==> src/rtl/acc_rec_pkg.sv <==
// Shared types and helpers for the accumulator vector recorder.
// Latency: n/a (declarations only).
// Backpressure: n/a.
package acc_rec_pkg;

    localparam int D_W   = 4;
    localparam int Q_W   = 4;
    localparam int VEC_W = D_W + 1 + Q_W;

    typedef enum logic [1:0] {
        IDLE   = 2'd0,
        RECORD = 2'd1,
        DRAIN  = 2'd2,
        DONE   = 2'd3
    } state_t;

    // One observation packed as {d, a_clk, q}, with d in the top bits.
    function automatic logic [VEC_W-1:0] pack_vec(
        input logic [D_W-1:0] d,
        input logic           a_clk,
        input logic [Q_W-1:0] q
    );
        return {d, a_clk, q};
    endfunction

endpackage

==> src/rtl/sync_fifo.sv <==
// Single-clock FIFO with a combinational head; reads as zero when empty.
// Latency: an entry written at edge N is visible on pop_dat at cycle N+1.
// Backpressure: a push into a full FIFO is accepted only with a same-cycle pop.
module sync_fifo #(
    parameter int WIDTH = 9,
    parameter int DEPTH = 16
) (
    input  logic             clk,
    input  logic             rst,
    input  logic             push,
    input  logic [WIDTH-1:0] push_dat,
    input  logic             pop,
    output logic [WIDTH-1:0] pop_dat,
    output logic             full,
    output logic             empty
);

    localparam int AW = $clog2(DEPTH);

    logic [WIDTH-1:0] mem [DEPTH];
    logic [AW:0]      wr_ptr;
    logic [AW:0]      rd_ptr;
    logic             do_push;
    logic             do_pop;

    // The extra pointer bit distinguishes full from empty when the indices match.
    assign empty   = (wr_ptr == rd_ptr);
    assign full    = (wr_ptr[AW] != rd_ptr[AW]) && (wr_ptr[AW-1:0] == rd_ptr[AW-1:0]);
    assign do_pop  = pop && !empty;
    assign do_push = push && (!full || do_pop);
    assign pop_dat = empty ? '0 : mem[rd_ptr[AW-1:0]];

    // Pointer update; reset empties the FIFO without touching the storage.
    always_ff @(posedge clk) begin
        if (!rst) begin
            wr_ptr <= '0;
            rd_ptr <= '0;
        end else begin
            if (do_push) wr_ptr <= wr_ptr + 1'b1;
            if (do_pop)  rd_ptr <= rd_ptr + 1'b1;
        end
    end

    // Storage write.
    always_ff @(posedge clk) begin
        if (do_push) mem[wr_ptr[AW-1:0]] <= push_dat;
    end

endmodule

==> src/rtl/acc_vec_recorder.sv <==
// Records {d, a_clk, q} every cycle of a run into a FIFO for a downstream reader.
// Latency: a sample taken at edge N into an empty FIFO is on out_vec at cycle N+1.
// Backpressure: out_valid/out_ready; a sample arriving with the FIFO full and no pop is dropped and flagged.
module acc_vec_recorder
    import acc_rec_pkg::*;
#(
    parameter int DEPTH   = 16,
    parameter int MAX_VEC = 10000
) (
    input  logic             clk,
    input  logic             rst,
    input  logic             start,
    input  logic             stop,
    input  logic [D_W-1:0]   d,
    input  logic             a_clk,
    input  logic [Q_W-1:0]   q,
    output logic [VEC_W-1:0] out_vec,
    output logic             out_valid,
    input  logic             out_ready,
    output logic             busy,
    output logic             done,
    output logic [31:0]      vec_count,
    output logic             overflow
);

    state_t state;
    state_t state_nxt;

    logic fifo_full;
    logic fifo_empty;
    logic fifo_pop;
    logic at_max;
    logic capture;
    logic push_ok;
    logic drop;
    logic enter_record;

    assign at_max       = (vec_count == 32'(MAX_VEC));
    assign capture      = (state == RECORD) && !at_max;
    assign fifo_pop     = out_valid && out_ready;
    assign push_ok      = capture && (!fifo_full || fifo_pop);
    assign drop         = capture && fifo_full && !fifo_pop;
    assign enter_record = ((state == IDLE) || (state == DONE)) && start;

    assign out_valid = !fifo_empty;
    assign busy      = (state == RECORD) || (state == DRAIN);
    assign done      = (state == DONE);

    sync_fifo #(
        .WIDTH (VEC_W),
        .DEPTH (DEPTH)
    ) u_fifo (
        .clk      (clk),
        .rst      (rst),
        .push     (push_ok),
        .push_dat (pack_vec(d, a_clk, q)),
        .pop      (fifo_pop),
        .pop_dat  (out_vec),
        .full     (fifo_full),
        .empty    (fifo_empty)
    );

    // State register.
    always_ff @(posedge clk) begin
        if (!rst) state <= IDLE;
        else      state <= state_nxt;
    end

    // Next state: start wins over stop when idle or done; the stop-edge sample is still captured.
    always_comb begin
        state_nxt = state;
        case (state)
            IDLE, DONE: if (start)          state_nxt = RECORD;
            RECORD:     if (stop || at_max) state_nxt = DRAIN;
            DRAIN:      if (fifo_empty)     state_nxt = DONE;
            default:                        state_nxt = IDLE;
        endcase
    end

    // Accepted-vector counter, cleared on run entry; at_max gating makes it saturate.
    always_ff @(posedge clk) begin
        if (!rst)              vec_count <= '0;
        else if (enter_record) vec_count <= '0;
        else if (push_ok)      vec_count <= vec_count + 32'd1;
    end

    // Sticky drop flag for the current run.
    always_ff @(posedge clk) begin
        if (!rst)              overflow <= 1'b0;
        else if (enter_record) overflow <= 1'b0;
        else if (drop)         overflow <= 1'b1;
    end

endmodule

==> config.mk <==
export PLATFORM = ihp-sg13g2
export DESIGN_NAME = acc_vec_recorder
export DESIGN_NICKNAME = d
export VERILOG_FILES = /design/src/rtl/acc_rec_pkg.sv /design/src/rtl/sync_fifo.sv /design/src/rtl/acc_vec_recorder.sv
export SDC_FILE = /design/constraint.sdc
export NUM_CORES = 1
export LEC_CHECK = 0
export BUFFER_PORTS_ARGS = -buffer_cell sg13g2_buf_1
export CELL_PAD_IN_SITES_DETAIL_PLACEMENT = 1
export CELL_PAD_IN_SITES_GLOBAL_PLACEMENT = 2
export CORE_ASPECT_RATIO = 1.2
export CORE_MARGIN = 18
export CORE_UTILIZATION = 35
export DETAILED_ROUTE_END_ITERATION = 8
export GPL_TIMING_DRIVEN = 1
export PLACE_DENSITY_LB_ADDON = 0.1
export SLEW_MARGIN = 5
export SYNTH_ARGS = -nofsm -noshare
export SYNTH_HDL_FRONTEND = slang
export SYNTH_SLANG_ARGS = --single-unit
==> constraint.sdc <==
create_clock -name clk -period 2.4 [get_ports clk]
set_clock_uncertainty 0.05 [all_clocks]
set_input_delay 0 -clock clk [delete_from_list [all_inputs] [get_ports clk]]
set_output_delay 0 -clock clk [all_outputs]
set_load 0.005 [all_outputs]
==> results.yml, run 1 <==
status:
  status: "finished with violations"
  violations: "max-fanout violations"
yosys:
  seq_area_frac_synth_pct: 53.7
  synth_cell_types: 32
  synthCells: 743
  synth_warnings: 1
  synth-seq-cells: 193
  synth_area_mm2: 0.0176
  avgSynthCellArea_um2: 23.7
  synth_flop_cell: "dfrbpq_1"
place:
  gp_congestion: 0.496
  hpwlAfterDp_um: 27800
  dpl.cell_count: 991
  io_buffer_count: 58
clocking:
  cts_setup_buffers: 0
  cts_tree: "built"
  cts_resized: 0
  numCtsBuffers: 49
  clock_sinks: 193
  clk_path_buf_depth: 3
  cts_root_buffer: "buf_8"
  cts.clk_slew.worst_paths_ns: 0.03
  htreeDepth: 5
  clk_latency_ns: 0.38
setup_path:
  crit_chain: "xnor2_1 -> and4_1 -> nand2_2 -> buf_8 -> buf_1 -> nand4_1 -> buf_1 -> mux2_1"
  cp_max_fo: 8
  arrival_ns: 2.36
  crit_top_cell: "buf_1"
  criticalPathCategory: "flip-flop to flip-flop"
  end_kind: "flip-flop"
  cp_slowest_cell: "nand4_1"
  worstPathRequired_ns: 2.60
  cp-start-kind: "flip-flop"
  critPathMaxStageDelay_ns: 0.61
sta:
  rsz0062_at_grt: "no"
  fmax_mhz: 463
  max_slew_margin_pct: 65.1
  tightest_slew_ns: 0.876
  layout_min_cycle_time_ns: 2.16
  period_share_pct: 89.9
  setup_violations: 0
  final_hold_viol_count: 0
  setup_tns_ns: 0
  maxSlewViolCount: 0
  fanout_violations: 1
route:
  drc: 0
  drt_iter0_markers: 308
  viasPerCell: 5.96
  wl_per_cell_um: 34.1
  dr.pass1.iters: 4
  detail-route-antenna-nets: 0
  drt_wl_total_um: 36000
  num_vias: 6302
power:
  finalPower_uw: 8770
  ir_worst_vdd_uv: 4130
  p_per_area_mw_per_mm2: 421
  p_leak_uw: 1.83
floorplan:
  initial_utilization_pct: 35.6
  num_tap_cells: 0
  die_w_um: 241
  die_area_mm2: 0.0679
  num_rows: 64
  io_pins: 59
  core_area_mm2: 0.0495
  die_h_um: 282
grt:
  overflow: 0
  grt_start_max_net_pins: 17
  first_global_vias: 7137
  antenna_found_initial: 0
  grt_use_total_pct: 7.16
  grt_pass1_wl_um: 54800
final_layout:
  drive_above_1_share_pct: 6.43
  fin_util_pct: 42.1
  diodes: 0
  fin_cells: 1057
  mostFrequentLayoutCells: "193 x dfrbpq_1, 193 x tiehi, 169 x mux2_1, 119 x buf_1, 46 x nor2_1"
  area_growth_pct: 18.3
  fin_nets: 1072
  fillers: 3172
worst_hold_path:
  worstHoldPathType: "input pin to flip-flop"
run:
  cap_viol_max_count: 0
-- critical path, delay by kind of cell, from the launching register on --
kind	cells	cell delay, ns
buffers and inverters	3	0.49
multiplexers	1	0.17
AND/OR/NAND/NOR	3	0.94
XOR/XNOR	1	0.11
flip-flops	1	0.27
-- metrics by stage --
step | hold slack, ns | worst slack, ns | instance area, µm²
floorplan | 0.111 | 1.01 | 19000
global placement | 0.201 | 0.262 | 19100
detailed placement | 0.190 | 0.258 | 19100
CTS | 0.165 | 0.232 | 20800
global route | 0.163 | 0.0952 | 20800
finish | 0.181 | 0.242 | 20800
-- what timing repair did --
item                                    in CTS  in global routing
endpoints found under the setup margin       0                  0
endpoints found under the hold margin      102                  0
hold buffers                                16                  0
-- registers in the layout (all words and copies together), names as in the netlist, named ones only --
name and flops:
vec_count 32, state 2, u_fifo.rd_ptr 5, u_fifo.wr_ptr 5
u_fifo.mem 144, overflow 1
-- where the power goes --
| group | switching, µW | internal [µW] |
|---|---|---|
| registers | 104 | 4690 |
| clock network | 990 | 1980 |
| logic | 411 | 601 |
-- synth_stat cells (5+ instances only) --
library cell,n,area [µm²]
a21oi_1,19,172
and2_1,34,308
and4_1,5,72.6
buf_1,26,189
buf_2,24,218
buf_4,10,145
buf_8,17,401
dfrbpq_1,193,9450
inv_1,14,76.2
mux2_1,169,3070
mux4_1,45,1710
nand2_1,16,116
nand3_1,22,200
nand4_1,25,272
nor2_1,46,334
nor3_1,16,145
nor4_1,9,98.0
o21ai_1,12,109
xnor2_1,13,189
-- per-layer routing --
layer	GRT usage [%]	wire length, µm
Metal2	18.6	20900
Metal3	10.8	14900
Metal4	0.0381	170
Metal5	0	0
-- logic make-up after synthesis --
| logic type | share of synthesized area (%) |
|---|---|
| multiplexers | 27.1 |
| flip-flops | 53.7 |
| XOR/XNOR | 1.07 |
| AND/OR/NAND/NOR | 10.4 |
| AO/OA/AOI/OAI | 1.82 |
| buffers and inverters | 5.84 |
| other | 0.0412 |
-- layout make-up --
type	count	area, µm²	share of cell area, %
sequential	193	9450	45.3
inverter	14	76.2	0.366
clock inverter	1	5.44	0.0261
clock buffer	49	1500	7.21
tie	193	1400	6.72
multi-input combinational	458	7130	34.2
timing repair buffer	149	1280	6.13
-- path summary, 6_finish.rpt --
| path | from | end | slack (ns) | cells after the start |
|---|---|---|---|---|
| hold reg to reg | overflow | overflow | 0.25 | 2 |
| hold / removal | d[1] | u_fifo.mem[9][6] | 0.18 | 3 |
| setup reg to reg | u_fifo.wr_ptr[0] | u_fifo.mem[13][5] | 0.24 | 8 |
| setup / recovery | u_fifo.wr_ptr[0] | u_fifo.mem[13][5] | 0.24 | 8 |
Power figures use the tool's default switching activity.
==> run 2, diff against run 1 <==
Settings changed: CORE_ASPECT_RATIO 1.2 to 0.7, CORE_MARGIN 18 to default.
==> run 2 against run 1 <==
  * The run still ends with max-fanout violations unresolved
  * Largest cell class unchanged
  * Highest routed layer unchanged
  * Clock-buffer cell count stayed put
  * Sequential share of layout area hardly changed
  * Die area is 0.50% lower
==> results.yml, run 2 (synthesis results as in run 1) <==
grt:
  gr-max-usage-layer: "Metal2"
  metal4_usage_pct: 0.182
  globalRoutemetal3Util_pct: 12.0
  grtUsagemetal2_pct: 17.0
  grt_start_max_net_pins: 17
  overflow: 0
  first_global_vias: 7240
  grt_use_total_pct: 7.16
  grt_pass1_wl_um: 54900
  antenna_found_initial: 0
power:
  ir_worst_vdd_uv: 10700
  finalPower_uw: 8760
  p_seq_share_pct: 54.8
  p_leak_uw: 1.83
  p_per_area_mw_per_mm2: 420
  p_comb_share_pct: 11.1
  clkPwrFrac_pct: 34.1
  power_switching_uw: 1490
  power_report.internal_total_uw: 7260
  p_sw_share_pct: 17.1
setup_path:
  crit_chain: "or4_1 -> nor3_1 -> nand4_1 -> buf_1 -> nand3_1 -> buf_1 -> mux2_1"
  cp-start-kind: "flip-flop"
  startpoint: "vec_count[28]"
  cp_slowest_cell: "nand4_1"
  cp_max_fo: 8
  crit_top_cell: "buf_1"
  end_kind: "flip-flop"
  criticalPathCategory: "flip-flop to flip-flop"
  worstPathRequired_ns: 2.61
  reg2reg_to: "u_fifo.mem[9][4]"
  reg2reg_depth: 7
  arrival_ns: 2.32
  r2r_slack_ns: 0.29
  critPathMaxStageDelay_ns: 0.43
  reg2reg_from: "vec_count[28]"
  critPathCapture: "u_fifo.mem[9][4]"
route:
  viasPerCell: 5.96
  drc: 0
  dr_wl_metal4_um: 516
  wl_per_cell_um: 33.5
  wl_metal2_um: 18600
  drt_wl_total_um: 35800
  drt_iter0_markers: 312
  num_vias: 6354
  detail-route-antenna-nets: 0
  dr.pass1.iters: 4
  metal3_length_um: 16600
sta:
  finalHoldWorstSlack_ns: 0.184
  max_slew_margin_pct: 69.7
  maxSlewViolCount: 0
  setup_violations: 0
  fanout_violations: 1
  period_share_pct: 88.0
  layout_min_cycle_time_ns: 2.11
  rsz0062_at_grt: "no"
  final_hold_viol_count: 0
  fmax_mhz: 473
  tightest_slew_ns: 0.760
  setup_tns_ns: 0
clocking:
  clk_latency_ns: 0.38
  cts_root_buffer: "buf_8"
  numCtsBuffers: 49
  clock_sinks: 193
  cts.clk_slew.worst_paths_ns: 0.03
  cts_resized: 0
  clk_path_buf_depth: 3
  cts_tree: "built"
  htreeDepth: 5
  cts_setup_buffers: 0
run:
  cap_viol_max_count: 0
worst_hold_path:
  worstHoldStart: "q[0]"
  holdPathStages: 3
  worstHoldPathType: "input pin to flip-flop"
final_layout:
  drive_above_1_share_pct: 5.72
  largest_reg_flops: 144
  fin_nets: 1082
  diodes: 0
  mostFrequentLayoutCells: "193 x dfrbpq_1, 193 x tiehi, 169 x mux2_1, 138 x buf_1, 46 x nor2_1"
  area_growth_pct: 18.4
  fin_util_pct: 42.1
status:
  violations: "max-fanout violations"
  status: "finished with violations"
floorplan:
  num_tap_cells: 0
  io_pins: 59
  die_area_mm2: 0.0675
  num_rows: 49
  core_area_mm2: 0.0496
  die_h_um: 223
  initial_utilization_pct: 35.5
  die_w_um: 303
place:
  io_buffer_count: 58
  gp_congestion: 0.448
  hpwlAfterDp_um: 27600
run 2: cell types whose count changed in the layout (fill, tap and decap cells not counted), sizes merged:
cell and delta:
buf +12, dlygate4sd3 -2
run 2: worst max-delay path: cells and delay by family (launching register included):
kind	cells	cell delay [ns]
buf+inv	2	0.46
flops	1	0.22
mux	1	0.21
simple gates	4	1.05
run 2: power groups by stage:
| stage | registers, µW | logic, µW | clock network [µW] |
|---|---|---|---|
| detailed placement | 4840 | 967 | 0 |
| CTS | 4800 | 988 | 3040 |
| global placement | 4840 | 960 | 0 |
| global route | 4820 | 1060 | 3170 |
| floorplan | 4780 | 785 | 0 |
| finish | 4800 | 974 | 2980 |
run 2: cell type report:
cell class	instances	area, µm²
Fill cell	3202	28700
Sequential cell	193	9450
Multi-Input combinational cell	458	7130
Clock buffer	49	1500
Tie cell	193	1400
Timing Repair Buffer	159	1300
Inverter	14	76.2
Clock inverter	1	5.44
run 2: how the worst min path moves through the flow:
| stage | endpoint | slack [ns] |
|---|---|---|
| global placement | u_fifo.mem[6][0] | 0.18 |
| detailed placement | u_fifo.mem[6][0] | 0.19 |
| CTS | u_fifo.mem[10][8] | 0.16 |
| global route | u_fifo.mem[6][0] | 0.18 |
| floorplan | vec_count[16] | 0.11 |
| finish | u_fifo.mem[6][0] | 0.18 |
run 2: metal layers:
metal	up-vias	part of all wire [%]
Metal4	0	1.4
Metal3	66	47
Metal5	-	0
Metal2	2954	52
Metal1	3334	-
run 2: metrics by stage:
stage               instance area, µm²  setup slack (ns)  cells
global placement                 19100             0.316   1003
CTS                              20900             0.272   1067
detailed placement               19100             0.296   1003
finish                           20900             0.288   1067
global route                     20900             0.113   1067
floorplan                        19000              1.01    935
run 2: timing repair:
action                                 4_1_cts  5_1_grt
endpoints found under the hold margin      102        0
setup endpoints to repair                    0        0
hold buffers                                14        0
==> run 3, diff against run 2 <==
Settings changed: GPL_ROUTABILITY_DRIVEN from default to 0, PLACE_DENSITY from default to 0.65, PLACE_DENSITY_LB_ADDON 0.1 to default.
==> run 3 against run 2 <==
  * The run still ends with max-fanout violations unresolved
  * Sequential share of layout area is 0.10 points lower
  * Die area did not move
  * Final area rose by 0.23%
  * Final cell count decreased by 0.47%
  * Critical path type unchanged
  * Largest cell class unchanged
  * Largest power group unchanged
  * Highest routed layer unchanged
==> results.yml, run 3 (synthesis results as in run 1) <==
setup_path:
  cp-start-kind: "flip-flop"
  reg2reg_to: "u_fifo.mem[10][5]"
  end_kind: "flip-flop"
  startpoint: "vec_count[28]"
  critPathCapture: "u_fifo.mem[10][5]"
  worstPathRequired_ns: 2.60
  criticalPathCategory: "flip-flop to flip-flop"
  r2r_slack_ns: 0.28
  reg2reg_from: "vec_count[28]"
  arrival_ns: 2.32
  cp_max_fo: 7
  reg2reg_depth: 8
final_layout:
  diodes: 0
  multi_input_area_mm2: 0.00713
  fin_nets: 1077
  fillers: 3149
  seq_area_mm2: 0.00945
  drive_above_1_share_pct: 6.50
  largest_reg_flops: 144
  final_area_mm2: 0.0209
  area_growth_pct: 18.7
  mostFrequentLayoutCells: "193 x dfrbpq_1, 193 x tiehi, 169 x mux2_1, 125 x buf_1, 46 x nor2_1"
route:
  detail-route-antenna-nets: 0
  drc: 0
  dr.pass1.iters: 4
  viasPerCell: 5.79
  wl_per_cell_um: 32.9
  drt_iter0_markers: 154
  drt_wl_total_um: 34900
  num_vias: 6144
place:
  placed_area_mm2: 0.0192
  io_buffer_count: 58
  hpwlAfterDp_um: 26400
  placement.setup.worst_slack_ns: 0.228
sta:
  fanout_violations: 1
  max_slew_margin_pct: 65.2
  setup_violations: 0
  rsz0062_at_grt: "no"
  final_hold_viol_count: 0
  tightest_slew_ns: 0.873
  fmax_mhz: 472
  layout_min_cycle_time_ns: 2.12
  maxSlewViolCount: 0
  setup_tns_ns: 0
  period_share_pct: 88.3
  worst_slack_ns: 0.281
floorplan:
  die_h_um: 223
  io_pins: 59
  num_tap_cells: 0
  die_w_um: 303
  die_area_mm2: 0.0675
  num_rows: 49
  initial_utilization_pct: 35.5
  core_area_mm2: 0.0496
grt:
  first_global_vias: 7105
  antenna_found_initial: 0
  grt_pass1_wl_um: 53400
  grt_start_max_net_pins: 17
  grt_use_total_pct: 7.03
  overflow: 0
status:
  violations: "max-fanout violations"
  status: "finished with violations"
clocking:
  numCtsBuffers: 49
  clk_path_buf_depth: 3
  cts_resized: 0
  cts.clk_slew.worst_paths_ns: 0.03
  cts_tree: "built"
  clock_sinks: 193
  htreeDepth: 5
  cts_setup_buffers: 0
  cts_root_buffer: "buf_8"
  cts_hold_buf: 14
  clk_latency_ns: 0.38
power:
  p_per_area_mw_per_mm2: 420
  p_leak_uw: 1.84
  ir_worst_vdd_uv: 6760
worst_hold_path:
  worstHoldPathType: "input pin to flip-flop"
run:
  cap_viol_max_count: 0
-- run 3: changes by cell type in the layout (fill, tap and decap cells not counted) --
cell	before	now
buf_4	1	3
buf_1	138	125
buf_8	33	37
buf_2	6	8
-- run 3: worst max-delay path, stage by stage, from the launching register on --
cell and delay (ns):
dfrbpq_1 0.23, or4_1 0.24, nor3_1 0.20, nand4_1 0.32, buf_1 0.20, buf_1 0.14
nand4_1 0.19, buf_1 0.23, mux2_1 0.20
-- run 3: worst min-delay path by stage --
stage	from	to	slack, ns	cells after the start
after floorplan	vec_count[16]	vec_count[16]	0.11	0
after global placement	d[0]	u_fifo.mem[5][5]	0.18	2
after detailed placement	d[0]	u_fifo.mem[5][5]	0.18	2
after CTS	d[0]	u_fifo.mem[5][5]	0.14	3
after global routing	d[0]	u_fifo.mem[5][5]	0.12	3
final	d[0]	u_fifo.mem[5][5]	0.16	3
-- run 3: final cells by class --
class                           count  share of cell area, %
Timing Repair Buffer              154                   6.44
Clock buffer                       49                   7.19
Inverter                           14                  0.364
Clock inverter                      1                 0.0260
Multi-Input combinational cell    458                   34.1
Tie cell                          193                   6.70
Sequential cell                   193                   45.2
-- run 3: per-stage QoR --
step | utilization [%] | std cells | power, µW | hold WS (ns)
2_1_floorplan | - | 935 | 5560 | 0.111
3_3_place_gp | 38.7 | 998 | 5820 | 0.175
3_5_place_dp | 38.7 | 998 | 5820 | 0.177
4_1_cts | 42.2 | 1062 | 8850 | 0.135
5_1_grt | 42.2 | 1062 | 9080 | 0.124
6_report | 42.2 | 1062 | 8780 | 0.162
-- run 3: power breakdown --
part / internal [µW] / switching [µW]
combinational: 598 / 389
sequential: 4690 / 101
clock: 1980 / 1020
total: 7260 / 1510
-- run 3: per-layer routing --
metal   wire, µm  global-route usage [%]  vias to the layer above
Metal4       385                   0.117                        0
Metal2     16900                    15.4                     2776
Metal5         0                       0                        -
Metal3     17600                    12.9                       51
Metal1         -                       -                     3317
